### config.mk
export PLATFORM = ihp-sg13g2
export DESIGN_NAME = tk1_round_ctrl
export DESIGN_NICKNAME = d
export VERILOG_FILES = /design/src/rtl/tk1_round_ctrl.sv
export SDC_FILE = /design/constraint.sdc
export NUM_CORES = 1
export LEC_CHECK = 0
export ABC_AREA = 1
export BUFFER_PORTS_ARGS = -buffer_cell sg13g2_buf_2
export CORE_UTILIZATION = 35
export CTS_CLUSTER_SIZE = 6
export DETAILED_ROUTE_END_ITERATION = 6
export SYNTH_ARGS = -nofsm -noshare
export SYNTH_HDL_FRONTEND = slang
export SYNTH_SLANG_ARGS = --single-unit
### constraint.sdc
create_clock -name clk -period 1.3 [get_ports clk]
set_input_delay 0.26 -clock clk [delete_from_list [all_inputs] [get_ports clk]]
set_output_delay 0.26 -clock clk [all_outputs]
set_load 0.01 [all_outputs]
### src/rtl/tk1_round_ctrl.sv
`timescale 1ns/1ps
`default_nettype none
// ============================================================================
// Module   : tk1_round_ctrl
// Purpose  : TK1 (public block-counter) lane sequencer for SKINNY-128-384+
//            as used by Romulus. Holds the 56-bit counter LFSR, builds TK1
//            from counter and domain byte on call start, then applies the
//            TK1 byte permutation once per non-stalled round.
// Revision : 1.0 - initial release
// ============================================================================
module tk1_round_ctrl #(
  parameter int ROUNDS = 40
) (
  input  logic        clk,
  input  logic        rst_n,
  input  logic        cnt_init,
  input  logic        cnt_inc,
  input  logic [7:0]  dom,
  input  logic        start,
  input  logic        stall,
  output logic        busy,
  output logic        done,
  output logic        rk_valid,
  output logic [5:0]  round,
  output logic        last,
  output logic [63:0] rk1,
  output logic [55:0] cnt
);

  localparam logic [5:0]  LAST_ROUND = 6'(ROUNDS - 1);
  localparam logic [55:0] CNT_RESET  = 56'h1;
  localparam logic [55:0] CNT_TAPS   = 56'h95;

  typedef enum logic [0:0] {
    IDLE = 1'b0,
    RUN  = 1'b1
  } state_t;

  state_t       state;
  logic [127:0] tk1;

  // One step of the x^56+x^7+x^4+x^2+1 Galois LFSR.
  function automatic logic [55:0] lfsr_next(input logic [55:0] c);
    return {c[54:0], 1'b0} ^ (c[55] ? CNT_TAPS : 56'h0);
  endfunction

  // Counter bytes go low byte first into TK1 bytes 0..6, domain in byte 7,
  // second row pair is all zero.
  function automatic logic [127:0] load_tk1(input logic [55:0] c,
                                            input logic [7:0]  d);
    return {c[7:0], c[15:8], c[23:16], c[31:24], c[39:32], c[47:40],
            c[55:48], d, 64'h0};
  endfunction

  // Byte k of t lives at t[127-8k -: 8]; new bytes 0..7 are old bytes
  // 9,15,8,13,10,14,12,11 and the old upper half drops into bytes 8..15.
  function automatic logic [127:0] pt(input logic [127:0] t);
    return {t[55:48], t[7:0], t[63:56], t[23:16],
            t[47:40], t[15:8], t[31:24], t[39:32],
            t[127:64]};
  endfunction

  // Block counter: init wins over increment; independent of the call FSM.
  always_ff @(posedge clk or negedge rst_n) begin
    if (!rst_n) begin
      cnt <= CNT_RESET;
    end else if (cnt_init) begin
      cnt <= CNT_RESET;
    end else if (cnt_inc) begin
      cnt <= lfsr_next(cnt);
    end
  end

  // Call FSM: load TK1 on accepted start, step one round per free cycle,
  // pulse done for one cycle after the last round is consumed.
  always_ff @(posedge clk or negedge rst_n) begin
    if (!rst_n) begin
      state    <= IDLE;
      busy     <= 1'b0;
      rk_valid <= 1'b0;
      done     <= 1'b0;
      round    <= 6'd0;
      tk1      <= 128'h0;
    end else begin
      done <= 1'b0;
      case (state)
        IDLE: begin
          if (start) begin
            state    <= RUN;
            busy     <= 1'b1;
            rk_valid <= 1'b1;
            round    <= 6'd0;
            tk1      <= load_tk1(cnt, dom);
          end
        end
        RUN: begin
          if (!stall) begin
            if (round == LAST_ROUND) begin
              // tk1 and round are left as they were for the final round.
              state    <= IDLE;
              busy     <= 1'b0;
              rk_valid <= 1'b0;
              done     <= 1'b1;
            end else begin
              round <= round + 6'd1;
              tk1   <= pt(tk1);
            end
          end
        end
        default: begin
          state    <= IDLE;
          busy     <= 1'b0;
          rk_valid <= 1'b0;
        end
      endcase
    end
  end

  assign last = rk_valid && (round == LAST_ROUND);
  assign rk1  = tk1[127:64];

endmodule
`default_nettype wire

==> results.json, run 1 <==
{
  "postCtsHoldBufs": 0,
  "grt_pass1_vias": 7209,
  "grt_pass1_wl_microns": 52960,
  "cp.required_ps": 1040,
  "die_y_microns": 248.1,
  "grt_max_degree": 17,
  "synthCells": 993,
  "power_density_nw_per_um2": 857.8,
  "yosys_warnings": 1,
  "vias": 7060,
  "layout_common_cells": "o21ai_1 (237), dfrbpq_1 (192), nand2_1 (191)",
  "drive_gt1_share_pct": 21.00,
  "finalWirelength_microns": 35530,
  "fin_tns_setup_ps": 0,
  "wl_metal4_microns": 542,
  "n_tap_cell": 0,
  "gp_congestion": 0.4984,
  "numClockSinks": 193,
  "max_cap_viol_count": 0,
  "arrival_ps": 950,
  "layoutNonFillerInstCount": 1214,
  "die-area_sq_um": 61570,
  "tightest_slew_ps": 234.4,
  "cp-end-kind": "output pin",
  "place_ws_ps": -196.5,
  "synthDistinctLibCells": 20,
  "cts_tree": "done",
  "fin_crit_sh_pct": 93.13,
  "multi_input_area_sq_um": 4561,
  "grt_overflow": 0,
  "max_freq_mhz": 826.0,
  "rsz0062_at_grt": "false",
  "synthesis.area_sq_um": 15900,
  "drc": 0,
  "finalClockSkew_ps": 11.26,
  "setup_viol_count_final": 0,
  "insertion_delay_ps": 380,
  "route.metal3.wl_microns": 16250,
  "clock-root-buffer": "buf_8",
  "finalCriticalPeriod_ps": 1211,
  "syn_avg_cell_area_sq_um": 16.01,
  "drt_iter0_drc": 347,
  "drt-vias-per-instance": 5.815,
  "violations": "fanout limit",
  "nNetsFinal": 1229,
  "track_usage_pct": 7.598,
  "placed_cells": 1163,
  "io_pins": 144,
  "path_clk_slew_ps": 30,
  "fp-row-count": 56,
  "dr.pass1.iters": 4,
  "maxSlewViolCount": 0,
  "worstSetupPathType": "reg2out",
  "crit_path_start_kind": "register",
  "antenna_found_initial": 0,
  "clockBufferDepth": 3,
  "status": "finished with violations",
  "setup_ws_ps": 89.34,
  "slew_headroom_pct": 90.65,
  "power_w": 0.01642,
  "top_layer": "Metal5",
  "seq_area_sq_um": 9457,
  "synth_nets": 1007,
  "fillers": 2758,
  "detailed_place_hpwl_microns": 28360,
  "ys_ff_latch": 193,
  "crit_fanout": 4,
  "cts_made_buffers": 49,
  "hp-class": "in2reg",
  "core_area_sq_um": 45010,
  "io_buffers": 143,
  "wl_metal2_microns": 18740,
  "ant_nets": 0,
  "diodes": 0,
  "wl_per_cell_microns": 29.27,
  "start_util_pct": 35.32,
  "total_leakage_power_nw": 1731,
  "place_area_sq_um": 17560,
  "ys_seq_area_share_pct": 59.47,
  "fp.dieW_microns": 248.1,
  "final_common_cell": "o21ai_1",
  "htreeDepth": 5,
  "hold_viol_final": 0,
  "area_growth_pct": 20.37,
  "fin_area_sq_um": 19140,
  "drv_fanout": 1,
  "peakVddDrop_uv": 28470
}
## worst paths after layout
kind,start,end,slack [ps],cells after the start
worst max register to register,state,tk1[121],110,9
worst max-delay path,round[5],last,90,5
worst min register to register,tk1[59],tk1[59],290,2
max in group asynchronous,rst_n,tk1[7],440,4
worst min-delay path,start,state,80,3
min in group asynchronous,rst_n,cnt[31],310,2
## metal layers
layer | vias up | track usage, %
Metal1 | 3714 | -
Metal2 | 3240 | 18.45
Metal3 | 104 | 12.51
Metal4 | 2 | 0
Metal5 | - | 0
## synthesized netlist by cell type (all sizes together)
| master | instances | area share, % |
|---|---|---|
| xnor2 | 3 | 0.27 |
| nand2 | 195 | 9.0 |
| nand3b | 1 | 0.080 |
| nor2 | 18 | 0.84 |
| a21oi | 14 | 0.80 |
| dfrbpq | 193 | 59 |
| buf | 127 | 7.3 |
| o21ai | 237 | 14 |
| inv | 136 | 4.7 |
| nand3 | 64 | 3.7 |
| nor3 | 1 | 0.057 |
| mux2 | 3 | 0.34 |
| nor2b | 1 | 0.057 |
## through the flow
| stage | hold slack, ps | util (%) |
|---|---|---|
| 5_1_grt | 60.91 | 42.51 |
| 3_3_place_gp | 280.4 | 38.99 |
| 3_5_place_dp | 286.2 | 39.02 |
| 4_1_cts | 51.04 | 42.43 |
| 6_report | 80.72 | 42.51 |
| 2_1_floorplan | 272.4 | - |
## state kept, by name, summed over array words and instances, names as in the netlist
| name | cells |
|---|---|
| cnt | 56 |
| done | 1 |
| rk_valid | 1 |
| round | 6 |
| state | 1 |
| tk1 | 128 |
## power breakdown
group	switching, W	internal (W)
logic	0.000979	0.000664
clock network	0.00181	0.00365
registers	0.000301	0.00900
total	0.00309	0.0133
## final cells by class
cell class	instances	share of cell area, %
clock buffers	49	7.860
clock inverters	1	0.02844
inverters	136	3.887
multi-input cells	537	23.84
flip-flops and latches	193	49.42
repair buffers	298	14.97
## worst max-delay path, stage by stage, from the launching register on
cell and delay (ps):
dfrbpq_1 210, inv_1 60, nor3_2 80, nand2_2 80, nor2_1 70, buf_2 90
## kinds of logic after synthesis
family / after synthesis / share of synthesized area [%]
AO/OA/AOI/OAI: 251 / 14.32
flip-flops: 193 / 59.47
XOR/XNOR: 3 / 0.2739
buffers and inverters: 263 / 11.93
multiplexers: 3 / 0.3424
AND/OR/NAND/NOR: 280 / 13.66
## timing repair
action,in CTS,in global routing
setup endpoints to repair,29,53
setup buffers,1,0
pin swaps,1,1
resized for setup,7,9
Power figures use the tool's default switching activity.
==> inputs of run 2 (changes only) <==
- ABC_AREA: 1 -> not set
- clock period: 1.3 -> 1.2 ns (I/O delays scaled with it)
==> results.json, run 2 <==
{
  "status": "finished with violations",
  "violations": "fanout limit, setup timing",
  "hold_viol_final": 0,
  "grt_pass1_wl_microns": 51010,
  "cts_made_buffers": 49,
  "synth-xor-area-share_pct": 0.4380,
  "finalCriticalPeriod_ps": 1281,
  "finalClockSkew_ps": 6.496,
  "cp.required_ps": 960,
  "antenna_found_initial": 0,
  "max_cap_viol_count": 0,
  "grt_pass1_vias": 6482,
  "crit_path_start_kind": "register",
  "crit_chain": "nand3_1 -> buf_2 -> or3_1 -> nor2_2 -> buf_2",
  "reg_top3": "tk1 x128, cnt x56, round x6",
  "rsz0062_at_grt": "true",
  "dr.pass1.iters": 4,
  "grt_overflow": 0,
  "synth_comb_area_leader": "multiplexers",
  "largest_reg_flops": 128,
  "drive_gt1_share_pct": 27.05,
  "worstReg2RegEnd": "tk1[78]",
  "wl_metal4_microns": 428,
  "numClockSinks": 193,
  "rr_worst_depth": 8,
  "synthCells": 781,
  "final_common_cell": "dfrbpq_1",
  "startpoint": "round[0]",
  "top_register": "tk1",
  "syn_avg_cell_area_sq_um": 21.22,
  "n_tap_cell": 0,
  "reg2reg_slack_ps": 10,
  "place_ws_ps": -54.41,
  "yosys-top-cells-area": "dfrbpq_1 (57%), mux2_1 (21%), buf_1 (4.1%), and2_1 (3.5%), nand2b_1 (3.1%)",
  "setup_ws_ps": -81.33,
  "yosys-top-cells-count": "dfrbpq_1 (193), mux2_1 (191), buf_1 (93), and2_1 (64), nand2_1 (61)",
  "area_growth_pct": 21.31,
  "die-area_sq_um": 63800,
  "cp-end-kind": "output pin",
  "insertion_delay_ps": 370,
  "drt-vias-per-instance": 6.008,
  "fin_crit_sh_pct": 106.8,
  "io_pins": 144,
  "vias": 5996,
  "ys_ff_latch": 193,
  "layoutNonFillerInstCount": 998,
  "start_util_pct": 35.45,
  "route.metal3.wl_microns": 16340,
  "fillers": 2726,
  "clockBufferDepth": 3,
  "yosys_warnings": 1,
  "detailed_place_hpwl_microns": 26710,
  "max_freq_mhz": 780.4,
  "synthDistinctLibCells": 22,
  "diodes": 0,
  "drt_iter0_drc": 276,
  "core_area_sq_um": 46750,
  "top_layer": "Metal5",
  "finalWirelength_microns": 34510,
  "ys_seq_area_share_pct": 57.06,
  "grt_max_degree": 17,
  "crit_fanout": 2,
  "crit_slowest_cell": "dfrbpq_1",
  "hold_ws_ps": 99.91,
  "track_usage_pct": 7.099,
  "setup_viol_count_final": 1,
  "reg2reg_from": "round[0]",
  "drc": 0,
  "drv_fanout": 1,
  "maxSlewViolCount": 0,
  "io_buffers": 143,
  "fp.dieW_microns": 252.6,
  "layout_common_cells": "dfrbpq_1 (193), mux2_1 (191), buf_2 (177)",
  "yosys.area.top_type": "dfrbpq_1",
  "path_clk_slew_ps": 30,
  "min_to": "cnt[27]",
  "placed_cells": 935,
  "wl_per_cell_microns": 34.58,
  "slew_headroom_pct": 88.63,
  "worstSetupPathType": "reg2out",
  "cts_tree": "done",
  "ant_nets": 0,
  "wl_metal2_microns": 17740,
  "hp-class": "in2reg",
  "path_common_cell": "buf_2",
  "place_area_sq_um": 18080,
  "fin_area_sq_um": 20100,
  "tightest_slew_ps": 285.0,
  "gp_congestion": 0.5046,
  "synth_nets": 795,
  "worst_path_largest_cell_delay_ps": 180,
  "htreeDepth": 5,
  "postCtsHoldBufs": 0,
  "die_y_microns": 252.6,
  "whs_path_depth": 2,
  "synth_simple_gate_area_share_pct": 10.41,
  "synthFlopType": "dfrbpq_1",
  "holdCritStartpoint": "cnt_init",
  "nNetsFinal": 1013,
  "peakVddDrop_uv": 11460,
  "total_leakage_power_nw": 1824,
  "arrival_ps": 1040,
  "fp-row-count": 57,
  "synthesis.area_sq_um": 16570,
  "yosysMostFrequentCell": "dfrbpq_1",
  "synthMuxAreaShare_pct": 20.91,
  "power_density_nw_per_um2": 1073,
  "synth_compound_area_share_pct": 3.646,
  "synth.top_cell.area_share_pct": 57.06,
  "clock-root-buffer": "buf_8"
}
-- run 2: cell types whose count changed after synthesis, sizes merged, moves of 2 or more --
cell and delta:
a21oi +39, nand3 -60, and2 +64, xnor2 +2
o21ai -225, mux2 +188, inv -129, nor3 +3
nand2 -134, buf -11, nor2 -8, nand2b +57
-- run 2: worst max path at each step --
stage               endpoint  slack [ps]
finish                  last         -80
global route            last        -170
CTS                     last        -110
detailed placement   tk1[14]         -50
global placement     tk1[24]         -40
floorplan           tk1[120]         110
-- run 2: what timing repair did --
item | CTS | global route
gates resized for setup | 6 | 30
endpoints found under the setup margin | 1 | 64
gates cloned | 0 | 0
endpoints found under the hold margin | 0 | 0
setup buffers | 3 | 10
pin swaps | 3 | 2
-- run 2: cell type report --
type / instances / area, sq um / area share (%)
sequential: 193 / 9455 / 47.04
clock inverter: 1 / 5.443 / 0.02708
inverter: 7 / 38.10 / 0.1895
multi-input combinational: 465 / 5871 / 29.21
clock buffer: 49 / 1504 / 7.483
timing repair buffer: 283 / 3228 / 16.06
-- run 2: cells by family (layout without fill, tap and decap cells) --
| group | Yosys count | in the layout |
|---|---|---|
| and+or+nand+nor | 203 | 203 |
| xor gates and xnor gates | 5 | 5 |
| DFF | 193 | 193 |
| muxes | 191 | 191 |
| buffers and inverters | 123 | 340 |
| AOI/OAI and AO/OA | 66 | 66 |
-- run 2: metal layers --
metal   up-vias  track usage, %
Metal5        -               0
Metal3       46           12.27
Metal2     2771           16.51
Metal1     3177               -
Metal4        2               0
-- run 2: power by group --
group	internal (W)	total [W]	switching [W]
sequential	0.0109	0.0117	0.000785
clock	0.00396	0.00592	0.00196
combinational	0.00249	0.00398	0.00149
total	0.0173	0.0216	0.00424
-- run 2: through the flow --
stage	TNS (ps)	total power, W	util (%)
final	-81.33	0.02158	43.00
after global routing	-4235	0.02242	43.00
after CTS	-112.7	0.02153	42.14
after detailed placement	-933.9	0.01554	38.67
after global placement	-491.0	0.01550	38.64
after floorplan	0	0.01416	-
-- run 2: critical path, delay by kind of cell, from the launching register on --
family	cells	cell delay, ps
simple gates	3	320
buf+inv	2	190
flops	1	180
==> inputs of run 3 (changes only) <==
- clock period: 1.2 -> 1.4 ns (I/O delays scaled with it)
==> results.json, run 3 (synthesized netlist as in run 2, its figures left out) <==
{
  "worst_path_largest_cell_delay_ps": 190,
  "min_to": "state",
  "path_common_cell": "buf_2",
  "rr_worst_depth": 7,
  "drc": 0,
  "insertion_delay_ps": 370,
  "p_seq_share_pct": 55.4,
  "grt_overflow": 0,
  "cp.required_ps": 1120,
  "rsz0062_at_grt": "true",
  "setup_viol_count_final": 0,
  "largest_reg_flops": 128,
  "track_usage_pct": 7.011,
  "cts_tree": "done",
  "status": "finished with violations",
  "clkPwrFrac_pct": 27.9,
  "io_buffers": 143,
  "clockBufferDepth": 3,
  "reg2reg_slack_ps": 180,
  "detailed_place_hpwl_microns": 26680,
  "arrival_ps": 1080,
  "worstSetupPathType": "reg2out",
  "power_density_nw_per_um2": 936.7,
  "crit_slowest_cell": "dfrbpq_2",
  "die-area_sq_um": 63800,
  "antenna_found_initial": 0,
  "slew_headroom_pct": 89.93,
  "whs_path_depth": 3,
  "finalCriticalPeriod_ps": 1356,
  "numClockSinks": 193,
  "top_register": "tk1",
  "dr.pass1.iters": 4,
  "drt_iter0_drc": 303,
  "hold_viol_final": 0,
  "place_area_sq_um": 17800,
  "fin_area_sq_um": 19370,
  "max_cap_viol_count": 0,
  "vias": 5918,
  "grt_max_degree": 17,
  "gp_congestion": 0.5039,
  "core_area_sq_um": 46750,
  "max_freq_mhz": 737.7,
  "grt_pass1_vias": 6527,
  "hp-class": "in2reg",
  "ant_nets": 0,
  "layout_common_cells": "mux2_1 (191), dfrbpq_1 (190), buf_2 (164)",
  "switchingPower_w": 0.003550,
  "wl_per_cell_microns": 33.98,
  "nNetsFinal": 1006,
  "io_pins": 144,
  "drive_gt1_share_pct": 23.31,
  "path_clk_slew_ps": 30,
  "p_int_w": 0.01460,
  "cts_made_buffers": 49,
  "area_growth_pct": 16.92,
  "drv_fanout": 1,
  "clock-root-buffer": "buf_8",
  "drt-vias-per-instance": 5.972,
  "die_y_microns": 252.6,
  "reg_top3": "tk1 x128, cnt x56, round x6",
  "violations": "fanout limit",
  "combPwrFrac_pct": 16.7,
  "hold_ws_ps": 127.2,
  "peakVddDrop_uv": 5998,
  "holdCritStartpoint": "start",
  "fin_util_pct": 41.45,
  "start_util_pct": 35.45,
  "final_common_cell": "mux2_1",
  "htreeDepth": 5,
  "cp-end-kind": "output pin",
  "fp-row-count": 57,
  "maxSlewViolCount": 0,
  "crit_fanout": 3,
  "reg2reg_from": "state",
  "diodes": 0,
  "finalClockSkew_ps": 3.525,
  "cp_num_buf_inv": 2,
  "p_sw_share_pct": 19.56,
  "fin_crit_sh_pct": 96.83,
  "grt_pass1_wl_microns": 50320,
  "worstReg2RegEnd": "tk1[46]",
  "crit_path_start_kind": "register",
  "critPathTopFamily": "simple AND/OR/NAND/NOR gates",
  "tightest_slew_ps": 252.4,
  "n_tap_cell": 0,
  "finalWirelength_microns": 33670,
  "total_leakage_power_nw": 1851,
  "fp.dieW_microns": 252.6,
  "crit_chain": "nand3_1 -> buf_2 -> or3_1 -> nor2_2 -> buf_2"
}
[run 3: cell type report]
type                            count  area [sq um]
Fill cell                        2763         27370
Sequential cell                   193          9460
Multi-Input combinational cell    465          5871
Timing Repair Buffer              276          2495
Clock buffer                       49          1504
Inverter                            7         38.10
Clock inverter                      1         5.443
[run 3: how the worst max path moves through the flow]
| stage | startpoint | endpoint | cells after the start |
|---|---|---|---|
| floorplan | round[2] | tk1[120] | 7 |
| global placement | stall | tk1[105] | 6 |
| detailed placement | stall | tk1[120] | 6 |
| CTS | round[1] | last | 5 |
| global route | round[0] | last | 5 |
| finish | round[0] | last | 5 |
[run 3: repair_timing]
item	CTS	global route
hold buffers	0	0
hold endpoints to repair	0	0
pin swaps	2	2
resized for setup	4	1
setup endpoints to repair	1	1
setup buffers	2	5
[run 3: worst min-delay path, cell delays in order]
cell and delay [ps]:
buf_2 70, nor2_1 70, nor2_1 50
[run 3: layer usage]
metal   up-vias  share of wire (%)  wire (microns)  global-route usage [%]
Metal3       48                 48           16020                   11.90
Metal5        -                  0               0                       0
Metal2     2723                 51           17310                   16.58
Metal4        0                1.0             340                       0
Metal1     3147                  -               -                       -
[run 3: per-stage QoR]
step           TNS [ps]  setup slack (ps)  std cells  total power, W
2_1_floorplan         0             310.5        781         0.01214
3_3_place_gp          0             111.8        934         0.01318
3_5_place_dp          0             109.3        934         0.01321
4_1_cts               0             2.121        986         0.01828
5_1_grt          -55.91            -55.91        991         0.01887
6_report              0             44.41        991         0.01815
[run 3: power groups by stage]
stage / Sequential [W] / Clock [W] / Combinational, W
floorplan: 0.00976 / 0 / 0.00237
global placement: 0.0102 / 0 / 0.00302
detailed placement: 0.0102 / 0 / 0.00305
CTS: 0.0101 / 0.00510 / 0.00307
global route: 0.0102 / 0.00534 / 0.00333
finish: 0.0101 / 0.00506 / 0.00303
